[config.mk]
export PLATFORM = ihp-sg13g2
export DESIGN_NAME = imm_ext_unit
export DESIGN_NICKNAME = d
export VERILOG_FILES = /design/src/rtl/imm_ext_pkg.sv /design/src/rtl/imm_ext_core.sv /design/src/rtl/imm_ext_unit.sv
export SDC_FILE = /design/constraint.sdc
export NUM_CORES = 1
export LEC_CHECK = 0
export BUFFER_PORTS_ARGS = -buffer_cell sg13g2_buf_2
export CAP_MARGIN = 30
export CORE_AREA = 18 18 82 92
export CTS_CLUSTER_DIAMETER = 150
export CTS_CLUSTER_SIZE = 7
export DETAILED_ROUTE_END_ITERATION = 10
export DIE_AREA = 0 0 100 110
export PLACE_DENSITY = 0.77
export RECOVER_POWER = 50
export SLEW_MARGIN = 25
export SYNTH_ARGS = -nofsm -noshare
export SYNTH_HDL_FRONTEND = slang
export SYNTH_HIERARCHICAL = 1
export SYNTH_SLANG_ARGS = --single-unit
[constraint.sdc]
create_clock -name clk -period 1.02 [get_ports clk]
set_clock_uncertainty 0.05 [all_clocks]
set_input_delay 0 -clock clk [delete_from_list [all_inputs] [get_ports clk]]
set_output_delay 0 -clock clk [all_outputs]
set_load 0.03 [all_outputs]
[src/rtl/imm_ext_pkg.sv]
// Shared definitions for the immediate-extension stage: operation codes and
// the prefix-tracking state encoding.
package imm_ext_pkg;

  // in_mode encodings
  localparam logic [1:0] MODE_ZE  = 2'd0;
  localparam logic [1:0] MODE_SE  = 2'd1;
  localparam logic [1:0] MODE_HI  = 2'd2;
  localparam logic [1:0] MODE_PFX = 2'd3;

  // Prefix tracking: IDLE has no held upper bits, PFX_HELD has a valid pfx
  typedef enum logic {
    ST_IDLE     = 1'b0,
    ST_PFX_HELD = 1'b1
  } state_e;

endpackage

[src/rtl/imm_ext_core.sv]
// Combinational extension datapath: builds the OUT_W-bit operand from the
// raw immediate, either by the mode's extension rule or by concatenating a
// held prefix above it.
module imm_ext_core
  import imm_ext_pkg::*;
#(
  parameter int IN_W  = 8,
  parameter int OUT_W = 16
) (
  input  logic [IN_W-1:0]        data,
  input  logic [1:0]             mode,
  input  logic                   pfx_valid,
  input  logic [OUT_W-IN_W-1:0]  pfx,
  output logic [OUT_W-1:0]       result,
  output logic                   prefixed
);

  localparam int PW = OUT_W - IN_W;

  // A held prefix overrides the extension rule of ZE/SE/HI
  always_comb begin
    result   = '0;
    prefixed = 1'b0;
    if (pfx_valid) begin
      result   = {pfx, data};
      prefixed = 1'b1;
    end else begin
      unique case (mode)
        MODE_ZE: result = {{PW{1'b0}}, data};
        MODE_SE: result = {{PW{data[IN_W-1]}}, data};
        MODE_HI: result = {data, {PW{1'b0}}};
        default: result = '0;
      endcase
    end
  end

endmodule

[src/rtl/imm_ext_unit.sv]
// Immediate-extension stage between decode and the ALU B-operand mux.
// Holds an optional prefix across instructions and presents each result
// through a one-entry registered output with valid/ready handshake.
module imm_ext_unit
  import imm_ext_pkg::*;
#(
  parameter int IN_W  = 8,
  parameter int OUT_W = 16
) (
  input  logic              clk,
  input  logic              rst_n,
  input  logic              flush,
  input  logic              in_valid,
  output logic              in_ready,
  input  logic [IN_W-1:0]   in_data,
  input  logic [1:0]        in_mode,
  output logic              out_valid,
  input  logic              out_ready,
  output logic [OUT_W-1:0]  out_data,
  output logic              out_prefixed
);

  localparam int PW = OUT_W - IN_W;

  if ((PW < 1) || (PW > IN_W)) begin : g_bad_width
    $error("imm_ext_unit: OUT_W - IN_W must lie in 1..IN_W");
  end

  state_e             state_q, state_d;
  logic [PW-1:0]      pfx_q, pfx_d;
  logic               out_valid_q, out_valid_d;
  logic [OUT_W-1:0]   out_data_q, out_data_d;
  logic               out_prefixed_q, out_prefixed_d;

  logic [OUT_W-1:0]   core_result;
  logic               core_prefixed;
  logic               accept;
  logic               is_pfx;

  imm_ext_core #(
    .IN_W  (IN_W),
    .OUT_W (OUT_W)
  ) u_core (
    .data      (in_data),
    .mode      (in_mode),
    .pfx_valid (state_q == ST_PFX_HELD),
    .pfx       (pfx_q),
    .result    (core_result),
    .prefixed  (core_prefixed)
  );

  // Accept only when not flushing and the output slot is free or draining
  always_comb begin
    in_ready = !flush && (!out_valid_q || out_ready);
    accept   = in_valid && in_ready;
    is_pfx   = (in_mode == MODE_PFX);
  end

  // Next-state: flush wins; otherwise drain, then load or capture a prefix
  always_comb begin
    state_d        = state_q;
    pfx_d          = pfx_q;
    out_valid_d    = out_valid_q;
    out_data_d     = out_data_q;
    out_prefixed_d = out_prefixed_q;
    if (flush) begin
      state_d        = ST_IDLE;
      out_valid_d    = 1'b0;
      out_prefixed_d = 1'b0;
    end else begin
      if (out_valid_q && out_ready) begin
        out_valid_d = 1'b0;
      end
      if (accept) begin
        if (is_pfx) begin
          pfx_d   = in_data[PW-1:0];
          state_d = ST_PFX_HELD;
        end else begin
          out_valid_d    = 1'b1;
          out_data_d     = core_result;
          out_prefixed_d = core_prefixed;
          state_d        = ST_IDLE;
        end
      end
    end
  end

  // State, prefix and output registers
  always_ff @(posedge clk or negedge rst_n) begin
    if (!rst_n) begin
      state_q        <= ST_IDLE;
      pfx_q          <= '0;
      out_valid_q    <= 1'b0;
      out_data_q     <= '0;
      out_prefixed_q <= 1'b0;
    end else begin
      state_q        <= state_d;
      pfx_q          <= pfx_d;
      out_valid_q    <= out_valid_d;
      out_data_q     <= out_data_d;
      out_prefixed_q <= out_prefixed_d;
    end
  end

  // Registered outputs
  always_comb begin
    out_valid    = out_valid_q;
    out_data     = out_data_q;
    out_prefixed = out_prefixed_q;
  end

endmodule

* Yosys cells after proc, flatten, opt, wreduce, memory -nomap -nowiden
Index checks and enable logic that the tools add are counted.
Cells by class: bitwise operators 2, reduce and logical (&&, ||, !) cells 11, muxes and demuxes 13, equality and inequality tests 4
Operator list (number):
- case mux 16 bit (3 select lines) | 1
- 2-to-1 mux 16 bit | 1
- 2-to-1 mux 1 bit | 11
- AND reduction 3 bit | 2
- equality test 2 bit (second input constant) | 2
- logical AND 1 bit | 3
- equality test 2 x 1 -> 1 bit (second input constant) | 1
- logical NOT 1 bit | 2
- logical NOT 2 bit | 1
- inequality test 2 bit (second input constant) | 1
- NOT 1 bit | 2
- AND reduction 2 bit | 1
- nonzero test 2 bit | 1
- logical OR 1 bit | 1
Word-level totals: logic and storage cells 35, output and inout port bits 19, input port bits 15, register bits after elaboration 27

* Logic depth before layout (Yosys ltp)
Gate-level depths: netlist of run 1.
depth in word-level cells 6, gate-level depth with buffers 5, mapped depth without buffers 4

* Modules after synthesis
Netlist of run 1, hierarchy kept.
Modules (own cells, without submodules):
- imm_ext_unit | area each 1936.0 um^2, cells each 66, times used 1, seq. area each 1322.7 um^2
- imm_ext_core | area each 362.6 um^2, cells each 39, times used 1, seq. area each 0.0 um^2

* Worst setup path after synthesis of run 1
Ideal clock, no wire load.
path type reg-to-reg, from register out_valid_q, in the netlist out_valid, to register pfx_q[0], setup slack 10 ps, library setup time 122 ps, arrival 839 ps, clock period less this slack 1010 ps, buffers on the path 0, cell stages (with the launch flop) 4, data required time 848 ps, cell sequence dfrbpq_1 > nor2b_1 > nor3_2 > mux2_1
On the way: word-level cells in the longest chain between the ends 5
RTL lines:
- from (decl) | line imm_ext_unit.sv:31 | logic out_valid_q, out_valid_d;
- from (signal assigned) | line imm_ext_unit.sv:99 | out_valid_q <= out_valid_d;
- logical NOT 1 bit | line imm_ext_unit.sv:54 | in_ready = !flush && (!out_valid_q || out_ready);
- logical OR 1 bit | line imm_ext_unit.sv:54
- logical AND 1 bit | line imm_ext_unit.sv:54
- logical AND 1 bit | line imm_ext_unit.sv:55 | accept = in_valid && in_ready;
- AND reduction 3 bit (no source line)
- to (signal assigned) | line imm_ext_unit.sv:98 | pfx_q <= pfx_d;
- to (decl) | line imm_ext_unit.sv:30 | logic [PW-1:0] pfx_q, pfx_d;
Every way passes these cells. A chain may end at the register's enable or synchronous reset.

* Worst setup path after layout of run 1
from register out_valid_q, in the netlist out_valid, to register out_data_q[3], in the netlist out_data[3]
On the way: word-level cells in the longest chain between the ends 5
RTL lines:
- logical NOT 1 bit | line imm_ext_unit.sv:54
- logical OR 1 bit | line imm_ext_unit.sv:54
- logical AND 1 bit | line imm_ext_unit.sv:54
- logical AND 1 bit | line imm_ext_unit.sv:55
- AND reduction 3 bit (no source line)
- to (signal assigned) | line imm_ext_unit.sv:100 | out_data_q <= out_data_d;
- to (decl) | line imm_ext_unit.sv:32 | logic [OUT_W-1:0] out_data_q, out_data_d;
Every way passes these cells.

==> impl_metrics.sql, run 1 <==
INSERT INTO impl_metrics (metric_group, metric, value, unit) VALUES
('run_status', 'status', 'finished clean', ''),
('finish', 'post-route-util', '0.635', ''),
('pwr', 'internal-power', '2.06', 'mW'),
('finish', 'nFillCells', '223', ''),
('grt', 'grt_remaining_overflow', '0', ''),
('timing', 'period_minus_slack', '0.981', 'ns'),
('timing', 'max_slew.worst_pin.slew', '0.239', 'ns'),
('yosys', 'ys_seq_elements', '27', ''),
('setup_path', 'timing.critical_path.fanout_max', '8', ''),
('setup_path', 'timing.critical_path.cells', 'nand2b_1 > nand3b_1 > buf_2 > mux2_1', ''),
('job', 'max_cap_viol_count', '0', ''),
('pwr', 'p_seq_frac', '0.671', ''),
('yosys', 'syn_avg_cell_area', '21.9', 'sq um'),
('grt', 'grtUsagemetal4', '0', ''),
('clock_tree', 'clock-root-buffer', 'buf_4', ''),
('grt', 'largest_net_degree_at_the_start_of_global_routing', '9', ''),
('place', 'detailedPlacementHpwl', '3.31', 'mm'),
('pwr', 'pwr-share-comb', '0.172', ''),
('pwr', 'power.share.switching', '0.203', ''),
('setup_path', 'crit_path_leading_delay_family', 'simple AND/OR/NAND/NOR gates', ''),
('timing', 'drv_fanout', '0', ''),
('die', 'placementRows', '19', ''),
('drt', 'via_per_inst', '6.25', ''),
('place', 'placed_cells_incl_taps', '142', ''),
('min_path', 'hold_path_class', 'in2reg', ''),
('setup_path', 'timing.critical_path.slowest_stage_cell', 'dfrbpq_1', ''),
('setup_path', 'worst_ep_arrival_time', '1.01', 'ns'),
('setup_path', 'critical_path_required', '1.05', 'ns'),
('die', 'chipWidth', '100', 'microns'),
('drt', 'drcViolationCount', '0', ''),
('grt', 'wire_length_of_the_first_global_routing_pass', '7.22', 'mm'),
('die', 'floorplan.die.height', '110', 'microns'),
('grt', 'grt_use_total', '0.0626', ''),
('die', 'floorplan.die_area', '0.0110', 'sq mm'),
('clock_tree', 'cts_bufs_inserted', '5', ''),
('pwr', 'power_per_cell_area', '893', 'mW/mm^2'),
('timing', 'finalCritPeriodShare', '0.962', ''),
('drt', 'drt-initial-drc-count', '73', ''),
('clock_tree', 'cts_tree', 'done', ''),
('finish', 'sequential_cell_area', '0.00132', 'sq mm'),
('die', 'coreArea', '0.00455', 'sq mm'),
('yosys', 'synth_nets', '120', ''),
('die', 'boundaryPins', '34', ''),
('setup_path', 'startpoint_type', 'register', ''),
('finish', 'area.growth.synth_to_final', '25.7', '%'),
('setup_path', 'critical-path-max-stage-delay', '0.20', 'ns'),
('place', 'gp_congestion', '0.473', ''),
('setup_path', 'worstSetupPathType', 'reg2reg', ''),
('timing', 'maxSlewHeadroom', '0.905', ''),
('clock_tree', 'clk_transition_reported_paths', '0.05', 'ns'),
('die', 'tap-cell-count', '0', ''),
('setup_path', 'worst-r2r-setup-slack', '0.04', 'ns'),
('finish', 'share_of_post_route_cells_with_drive_strength_above_1', '0.166', ''),
('drt', 'post_drt_wl_per_cell', '27.6', 'microns'),
('timing', 'timing.final.max_slew_violations', '0', ''),
('finish', 'nNetsFinal', '179', ''),
('place', 'place_worst_setup_slack', '0.0484', 'ns'),
('die', 'floorplan.initialDensity', '0.505', ''),
('grt', 'grt_pass1_vias', '1082', ''),
('drt', 'dr_total_vias', '1019', ''),
('pwr', 'power.share.clock', '0.158', ''),
('yosys', 'synth.distinct_cells', '18', ''),
('timing', 'finalSetupViolations', '0', ''),
('yosys', 'synthesis.instances', '105', ''),
('finish', 'n_antenna_cell', '0', ''),
('grt', 'initial_antenna_violation_count', '0', ''),
('finish', 'finish.cell_count_without_fillers', '163', ''),
('drt', 'postRouteWirelength', '4.51', 'mm'),
('yosys', 'synth-seq-area-share', '0.575', ''),
('timing', 'hold_slack', '0.0498', 'ns'),
('pwr', 'total_power', '2.58', 'mW');
## through the flow
step	area [sq um]	setup TNS [ns]
after floorplan	2300	0
after global placement	2610	0
after detailed placement	2610	0
after CTS	2900	0
after global routing	2890	-0.0107
final	2890	0
## state kept, by name, summed over array words and instances, names as in the netlist
register	flops
out_valid	1
state_q	1
pfx_q	8
out_prefixed	1
out_data	16
## final timing paths
check / endpoint / from / cells past startpoint
min in group asynchronous: pfx_q[3] / rst_n / 2
hold reg to reg: out_data[9] / out_data[9] / 1
hold / removal: state_q / in_mode[0] / 4
max in group asynchronous: out_data[3] / rst_n / 3
setup / recovery: out_data[3] / out_valid / 4
setup reg to reg: out_data[3] / out_valid / 4
## cell usage after synthesis
cell type  instances  area, sq um
buf_1              1         7.26
nand3b_1           1         12.7
a22oi_1            7         75.9
o21ai_1           10         90.7
buf_2              3         27.2
mux2_1            25          454
nor2b_1            3         27.2
nand2_1            9         65.3
and2_1             8         72.6
nor2b_2            2         25.4
nor3_2             1         16.3
a21oi_1            1         9.07
nand2b_2           2         29.0
buf_4              1         14.5
nor2_1             1         7.26
dfrbpq_1          27         1320
buf_8              1         23.6
nand2b_1           2         18.1
## placed cells by master, fill, tap and decap left out
| cell | synthesis | layout |
|---|---|---|
| buf_1 | 1 | 28 |
| nand2b_1 | 2 | 2 |
| nor2_1 | 1 | 1 |
| a22oi_1 | 7 | 7 |
| inv_1 | 0 | 1 |
| nor3_2 | 1 | 1 |
| nand3b_1 | 1 | 1 |
| o21ai_1 | 10 | 10 |
| nand2_1 | 9 | 9 |
| buf_8 | 1 | 1 |
| buf_4 | 1 | 5 |
| nand2b_2 | 2 | 2 |
| nor2b_1 | 3 | 3 |
| a21oi_1 | 1 | 1 |
| mux2_1 | 25 | 25 |
| nor2b_2 | 2 | 2 |
| buf_2 | 3 | 16 |
| dfrbpq_1 | 27 | 27 |
| and2_1 | 8 | 8 |
| dlygate4sd3_1 | 0 | 13 |
## power groups by stage
stage          clock network (mW)  logic [mW]  registers, mW
2_1_floorplan                   0       0.175           1.84
3_3_place_gp                    0       0.427           1.75
3_5_place_dp                    0       0.435           1.75
4_1_cts                     0.412       0.469           1.73
5_1_grt                     0.459       0.480           1.75
6_report                    0.406       0.443           1.73
## worst reg2reg max path, stage by stage, from the launching register on
cell,delay [ns]
dfrbpq_1,0.20
nand2b_1,0.07
nand3b_1,0.19
buf_2,0.19
mux2_1,0.16
## final cells by class
class | instances | area share
timing repair buffer | 58 | 0.202
clock inverter | 1 | 0.00188
multi-input combinational | 72 | 0.313
sequential | 27 | 0.458
clock buffer | 5 | 0.0251
## cell families (layout without fill, tap and decap cells)
| kind of cell | after synthesis | count (layout) | share of synthesized area |
|---|---|---|---|
| buffers and inverters | 6 | 64 | 0.0316 |
| AOI/OAI and AO/OA | 18 | 18 | 0.0765 |
| DFF | 27 | 27 | 0.575 |
| muxes | 25 | 25 | 0.197 |
| and+or+nand+nor | 29 | 29 | 0.119 |
## what timing repair did
| action | in CTS | in global routing |
|---|---|---|
| endpoints found under the setup margin | 0 | 22 |
| setup buffers | 0 | 2 |
| hold buffers | 13 | 0 |
| gates resized for setup | 0 | 1 |
| endpoints found under the hold margin | 12 | 0 |
## metal layers
layer / wire length, microns / share of wire
Metal2: 2450 / 0.54
Metal3: 1850 / 0.41
Metal4: 199 / 0.044
Metal5: 0 / 0
(Power assumes the default switching activity.)
==> inputs of run 2 (changes only) <==
Settings changed: CORE_AREA 18 18 82 92 to 20 20 84 94, DIE_AREA 0 0 100 110 to 0 0 104 114.
==> impl_metrics.sql, run 2 (synthesized netlist as in run 1, its figures left out) <==
INSERT INTO impl_metrics (metric_group, metric, value, unit) VALUES
('run_status', 'status', 'finished clean', ''),
('timing', 'layout_setup_ws', '0.0782', 'ns'),
('setup_path', 'crit_path_leading_delay_family', 'buffers and inverters', ''),
('finish', 'leading_cell_type_in_the_layout_fill_and_taps_excluded', 'dfrbpq_1', ''),
('finish', 'n_antenna_cell', '0', ''),
('setup_path', 'timing.critical_path.cells', 'dlygate4sd3_1 > buf_2 > nand2b_1 > nand3b_1 > buf_8 > buf_2 > mux2_1', ''),
('timing', 'timing.final.max_slew_violations', '0', ''),
('setup_path', 'critPathMostFrequentCell', 'buf_2', ''),
('setup_path', 'startpoint_type', 'input pin', ''),
('setup_path', 'type_of_destination_of_the_critical_path', 'register', ''),
('grt', 'grt_pass1_vias', '963', ''),
('finish', 'share_of_post_route_cells_with_drive_strength_above_1', '0.175', ''),
('timing', 'maxSlewHeadroom', '0.913', ''),
('place', 'port_buffers', '33', ''),
('clock_tree', 'cts.path.max_buffers', '2', ''),
('drt', 'drcViolationCount', '0', ''),
('job', 'max_cap_viol_count', '0', ''),
('die', 'floorplan.die_area', '0.0119', 'sq mm'),
('die', 'chipWidth', '104', 'microns'),
('timing', 'timing_hold_violations_final', '0', ''),
('place', 'gp_congestion', '0.522', ''),
('finish', 'flip_flop_count_of_the_largest_register_all_copies_and_words_added', '16', ''),
('setup_path', 'timing.critical_path.slowest_stage_cell', 'dlygate4sd3_1', ''),
('die', 'floorplan.die.height', '114', 'microns'),
('timing', 'finalCritPeriodShare', '0.923', ''),
('die', 'floorplan.initialDensity', '0.529', ''),
('setup_path', 'timing.critical_path.fanout_max', '8', ''),
('finish', 'nNetsFinal', '176', ''),
('die', 'boundaryPins', '34', ''),
('clock_tree', 'cts_bufs_inserted', '5', ''),
('grt', 'grt_remaining_overflow', '0', ''),
('drt', 'dr_total_vias', '947', ''),
('die', 'tap-cell-count', '0', ''),
('pwr', 'power.leakage', '114', 'nW'),
('clock_tree', 'cts_tree', 'done', ''),
('place', 'place_worst_setup_slack', '0.128', 'ns'),
('place', 'detailedPlacementHpwl', '3.40', 'mm'),
('timing', 'drv_fanout', '0', ''),
('pwr', 'power_per_cell_area', '866', 'mW/mm^2'),
('drt', 'remaining_number_of_nets_flagged_by_the_antenna_check_after_routing', '0', ''),
('clock_tree', 'clock-root-buffer', 'buf_2', ''),
('finish', 'most-common-layout-cells', 'dfrbpq_1, buf_1, mux2_1', ''),
('clock_tree', 'cts_resized', '0', ''),
('setup_path', 'critical_path_required', '1.06', 'ns'),
('timing', 'max_slew.worst_pin.slew', '0.217', 'ns'),
('drt', 'postRouteWirelength', '4.32', 'mm'),
('die', 'coreArea', '0.00434', 'sq mm'),
('clock_tree', 'post-cts-setup-buffers', '0', ''),
('clock_tree', 'htreeDepth', '2', ''),
('drt', 'post_drt_wl_per_cell', '27.0', 'microns'),
('timing', 'finalSetupViolations', '0', ''),
('die', 'placementRows', '18', ''),
('drt', 'drt_pre_antenna_iters', '4', ''),
('setup_path', 'critical-path-max-stage-delay', '0.35', 'ns'),
('drt', 'drt-initial-drc-count', '42', ''),
('grt', 'wire_length_of_the_first_global_routing_pass', '6.54', 'mm'),
('clock_tree', 'latest_clock_arrival_within_the_worst_skew_pair', '0.21', 'ns'),
('clock_tree', 'numClockSinks', '27', ''),
('setup_path', 'crit_buf_inv', '4', ''),
('pwr', 'irDropWorstVdd', '0.00436', 'V'),
('grt', 'initial_antenna_violation_count', '0', ''),
('grt', 'largest_net_degree_at_the_start_of_global_routing', '9', ''),
('timing', 'rsz0062_at_grt', 'false', ''),
('setup_path', 'worstSetupPathType', 'in2reg', ''),
('finish', 'area.growth.synth_to_final', '24.1', '%'),
('drt', 'via_per_inst', '5.92', ''),
('grt', 'grt_use_total', '0.0523', ''),
('clock_tree', 'clk_transition_reported_paths', '0.07', 'ns'),
('setup_path', 'worst_ep_arrival_time', '0.98', 'ns'),
('timing', 'period_minus_slack', '0.942', 'ns'),
('min_path', 'hold_path_class', 'in2reg', ''),
('timing', 'fmax', '1060', 'MHz'),
('timing', 'final.setup.tns', '0', 'ns');
-- run 2: area by class of cell --
cell class,instances,area [sq um]
sequential,27,1320
multi-input combinational,72,904
timing repair buffer,55,575
fill,211,1490
clock inverter,1,5.44
clock buffer,5,45.4
-- run 2: worst paths after layout --
| check | startpoint | end | slack [ns] | cells after the start |
|---|---|---|---|---|
| hold reg to reg | out_data[11] | out_data[11] | 0.28 | 1 |
| setup / recovery | out_ready | out_data[8] | 0.08 | 7 |
| min in group asynchronous | rst_n | out_valid | 0.42 | 2 |
| hold / removal | flush | state_q | 0.06 | 4 |
| setup reg to reg | out_valid | pfx_q[0] | 0.09 | 4 |
| max in group asynchronous | rst_n | pfx_q[4] | 0.21 | 3 |
-- run 2: repair_timing --
| item | in CTS | in global routing |
|---|---|---|
| endpoints found under the setup margin | 0 | 0 |
| hold buffers | 11 | 0 |
| endpoints found under the hold margin | 14 | 0 |
-- run 2: through the flow --
stage	hold slack [ns]	cells	power [mW]	utilization	cell area, sq um
3_3_place_gp	0.0982	143	2.18	0.612	2660
4_1_cts	0.0521	160	2.52	0.665	2890
6_report	0.0622	160	2.47	0.657	2850
3_5_place_dp	0.0995	143	2.20	0.612	2660
5_1_grt	0.0514	160	2.56	0.657	2850
2_1_floorplan	0.00272	105	2.01	-	2300
-- run 2: power breakdown --
group          internal (mW)  switching (mW)  total, mW
logic                  0.208           0.234      0.442
clock network          0.102           0.211      0.313
registers               1.66          0.0594       1.72
-- run 2: worst reg2reg max path, stage delays in order, from the launching register on --
cell	delay, ns
dfrbpq_1	0.21
nor2b_1	0.10
nor3_2	0.16
buf_8	0.13
mux2_1	0.16
-- run 2: routing by layer --
layer / up-vias / global-route usage / wire length [microns]
Metal3: 15 / 0.0774 / 1890
Metal2: 430 / 0.138 / 2310
Metal5: - / 0 / 0
Metal1: 502 / - / -
Metal4: 0 / 0.00341 / 118
==> inputs of run 3 (changes only) <==
Settings changed: SETUP_SLACK_MARGIN from default to 0.2.
==> impl_metrics.sql, run 3 (synthesized netlist as in run 1, its figures left out) <==
INSERT INTO impl_metrics (metric_group, metric, value, unit) VALUES
('grt', 'grt_use_total', '0.0566', ''),
('clock_tree', 'cts_tree', 'done', ''),
('timing', 'maxSlewHeadroom', '0.906', ''),
('die', 'boundaryPins', '34', ''),
('setup_path', 'crit_buf_inv', '6', ''),
('timing', 'max_slew.worst_pin.slew', '0.235', 'ns'),
('finish', 'n_antenna_cell', '0', ''),
('pwr', 'power_per_cell_area', '838', 'mW/mm^2'),
('setup_path', 'startpoint_type', 'register', ''),
('finish', 'most-common-layout-cells', 'buf_1, dfrbpq_1, mux2_1, buf_2, o21ai_1', ''),
('setup_path', 'critical-path-max-stage-delay', '0.22', 'ns'),
('setup_path', 'crit_path_leading_delay_family', 'buffers and inverters', ''),
('setup_path', 'worst_ep_arrival_time', '0.99', 'ns'),
('min_path', 'hold_path_class', 'in2reg', ''),
('run_status', 'status', 'finished with violations', ''),
('drt', 'remaining_number_of_nets_flagged_by_the_antenna_check_after_routing', '0', ''),
('drt', 'post_drt_wl_per_cell', '27.2', 'microns'),
('grt', 'grt_remaining_overflow', '0', ''),
('setup_path', 'timing.critical_path.slowest_stage_cell', 'dfrbpq_2', ''),
('die', 'placementRows', '18', ''),
('drt', 'drt_pre_antenna_iters', '4', ''),
('grt', 'largest_net_degree_at_the_start_of_global_routing', '9', ''),
('drt', 'dr_wl_metal4', '209', 'microns'),
('place', 'gp_congestion', '0.526', ''),
('clock_tree', 'htreeDepth', '2', ''),
('timing', 'finalSetupViolations', '0', ''),
('finish', 'share_of_post_route_cells_with_drive_strength_above_1', '0.222', ''),
('place', 'port_buffers', '33', ''),
('die', 'floorplan.initialDensity', '0.529', ''),
('pwr', 'p_seq_frac', '0.681', ''),
('job', 'max_cap_viol_count', '0', ''),
('grt', 'grt_pass1_vias', '1066', ''),
('die', 'tap-cell-count', '0', ''),
('timing', 'timing.final.max_slew_violations', '0', ''),
('drt', 'drcViolationCount', '0', ''),
('die', 'floorplan.die_area', '0.0119', 'sq mm'),
('timing', 'drv_fanout', '0', ''),
('finish', 'post-route-util', '0.693', ''),
('setup_path', 'critical_path_required', '1.06', 'ns'),
('pwr', 'p_sw', '0.519', 'mW'),
('pwr', 'internal-power', '2.00', 'mW'),
('setup_path', 'type_of_destination_of_the_critical_path', 'register', ''),
('timing', 'fmax', '1050', 'MHz'),
('clock_tree', 'clk_transition_reported_paths', '0.07', 'ns'),
('setup_path', 'timing.critical_path.cells', 'nand2b_1 > buf_1 > buf_1 > buf_2 > buf_2 > buf_1 > buf_2 > a21oi_2', ''),
('die', 'chipWidth', '104', 'microns'),
('drt', 'wl_metal2', '2.55', 'mm'),
('setup_path', 'timing.critical_path.fanout_max', '3', ''),
('timing', 'finalCritPeriodShare', '0.932', ''),
('clock_tree', 'cts.path.max_buffers', '2', ''),
('clock_tree', 'numClockSinks', '27', ''),
('timing', 'final.setup.tns', '0', 'ns'),
('timing', 'period_minus_slack', '0.950', 'ns'),
('pwr', 'power.leakage', '105', 'nW'),
('finish', 'flip_flop_count_of_the_largest_register_all_copies_and_words_added', '16', ''),
('pwr', 'power.share.clock', '0.134', ''),
('run_status', 'violated_checks', 'negative hold slack', ''),
('timing', 'timing_hold_violations_final', '2', ''),
('finish', 'nNetsFinal', '185', ''),
('drt', 'postRouteWirelength', '4.65', 'mm'),
('setup_path', 'worstSetupPathType', 'reg2reg', ''),
('pwr', 'pwr-share-comb', '0.185', ''),
('clock_tree', 'cts_bufs_inserted', '5', ''),
('pwr', 'irDropWorstVdd', '0.00679', 'V'),
('finish', 'area.growth.synth_to_final', '30.9', '%'),
('drt', 'drt-initial-drc-count', '64', ''),
('pwr', 'power.share.switching', '0.206', ''),
('drt', 'dr_total_vias', '998', ''),
('die', 'floorplan.die.height', '114', 'microns'),
('pwr', 'total_power', '2.52', 'mW'),
('finish', 'leading_cell_type_in_the_layout_fill_and_taps_excluded', 'buf_1', ''),
('timing', 'hold_slack', '-0.118', 'ns'),
('clock_tree', 'clock-root-buffer', 'buf_2', ''),
('clock_tree', 'cts-hold-fix-buffers', '9', ''),
('timing', 'rsz0062_at_grt', 'true', ''),
('drt', 'via_per_inst', '5.84', ''),
('drt', 'dr_wl_metal3', '1.89', 'mm'),
('grt', 'wire_length_of_the_first_global_routing_pass', '7.09', 'mm'),
('grt', 'initial_antenna_violation_count', '0', ''),
('place', 'detailedPlacementHpwl', '3.34', 'mm'),
('clock_tree', 'latest_clock_arrival_within_the_worst_skew_pair', '0.21', 'ns'),
('die', 'coreArea', '0.00434', 'sq mm');
run 3: changes by cell type in the layout (fill, tap and decap cells not counted), sizes merged:
cell | previous run | this run
dlygate4sd3 | 11 | 9
buf | 49 | 62
run 3: metrics by stage:
| step | std cells | worst slack (ns) | area (sq um) |
|---|---|---|---|
| floorplan | 105 | 0.0747 | 2340 |
| global placement | 142 | 0.129 | 2620 |
| detailed placement | 142 | 0.0908 | 2620 |
| CTS | 169 | 0.110 | 2980 |
| global route | 171 | 0.0253 | 3010 |
| finish | 171 | 0.0698 | 3010 |
run 3: metal layers:
| layer | vias up | share of wire | track usage |
|---|---|---|---|
| Metal5 | - | 0 | 0 |
| Metal4 | 0 | 0.045 | 0.00426 |
| Metal3 | 29 | 0.41 | 0.0793 |
| Metal2 | 449 | 0.55 | 0.155 |
| Metal1 | 520 | - | - |
run 3: path summary, 6_finish.rpt:
check | startpoint | to | slack (ns) | cells past startpoint
worst max-delay path | out_valid | out_valid | 0.07 | 8
worst min-delay path | flush | out_valid | -0.12 | 2
worst max register to register | out_valid | out_valid | 0.07 | 8
worst min register to register | out_data[1] | out_data[1] | 0.28 | 1
max in group asynchronous | rst_n | out_prefixed | 0.22 | 3
min in group asynchronous | rst_n | pfx_q[2] | 0.39 | 2
run 3: power groups by stage:
stage	combinational (mW)	sequential, mW	clock [mW]
after global routing	0.504	1.73	0.378
final	0.467	1.72	0.338
after detailed placement	0.442	1.75	0
after floorplan	0.182	1.84	0
after global placement	0.437	1.74	0
after CTS	0.485	1.72	0.347
run 3: timing repair:
| item | in CTS | in global routing |
|---|---|---|
| gates resized for setup | 8 | 9 |
| setup buffers | 10 | 2 |
| hold endpoints to repair | 15 | 2 |
| pin swaps | 0 | 1 |
| setup endpoints to repair | 26 | 28 |
run 3: area by class of cell:
cell class,count,area (sq um)
Clock buffer,7,59.9
Sequential cell,27,1320
Timing Repair Buffer,64,708
Fill cell,203,1330
Multi-Input combinational cell,72,913
Clock inverter,1,5.44
run 3: worst register-to-register path, stage delays in order, from the launching register on:
cell	delay, ns
dfrbpq_2	0.22
nand2b_1	0.08
buf_1	0.08
buf_1	0.07
buf_2	0.07
buf_2	0.07
buf_1	0.07
buf_2	0.08
a21oi_2	0.05
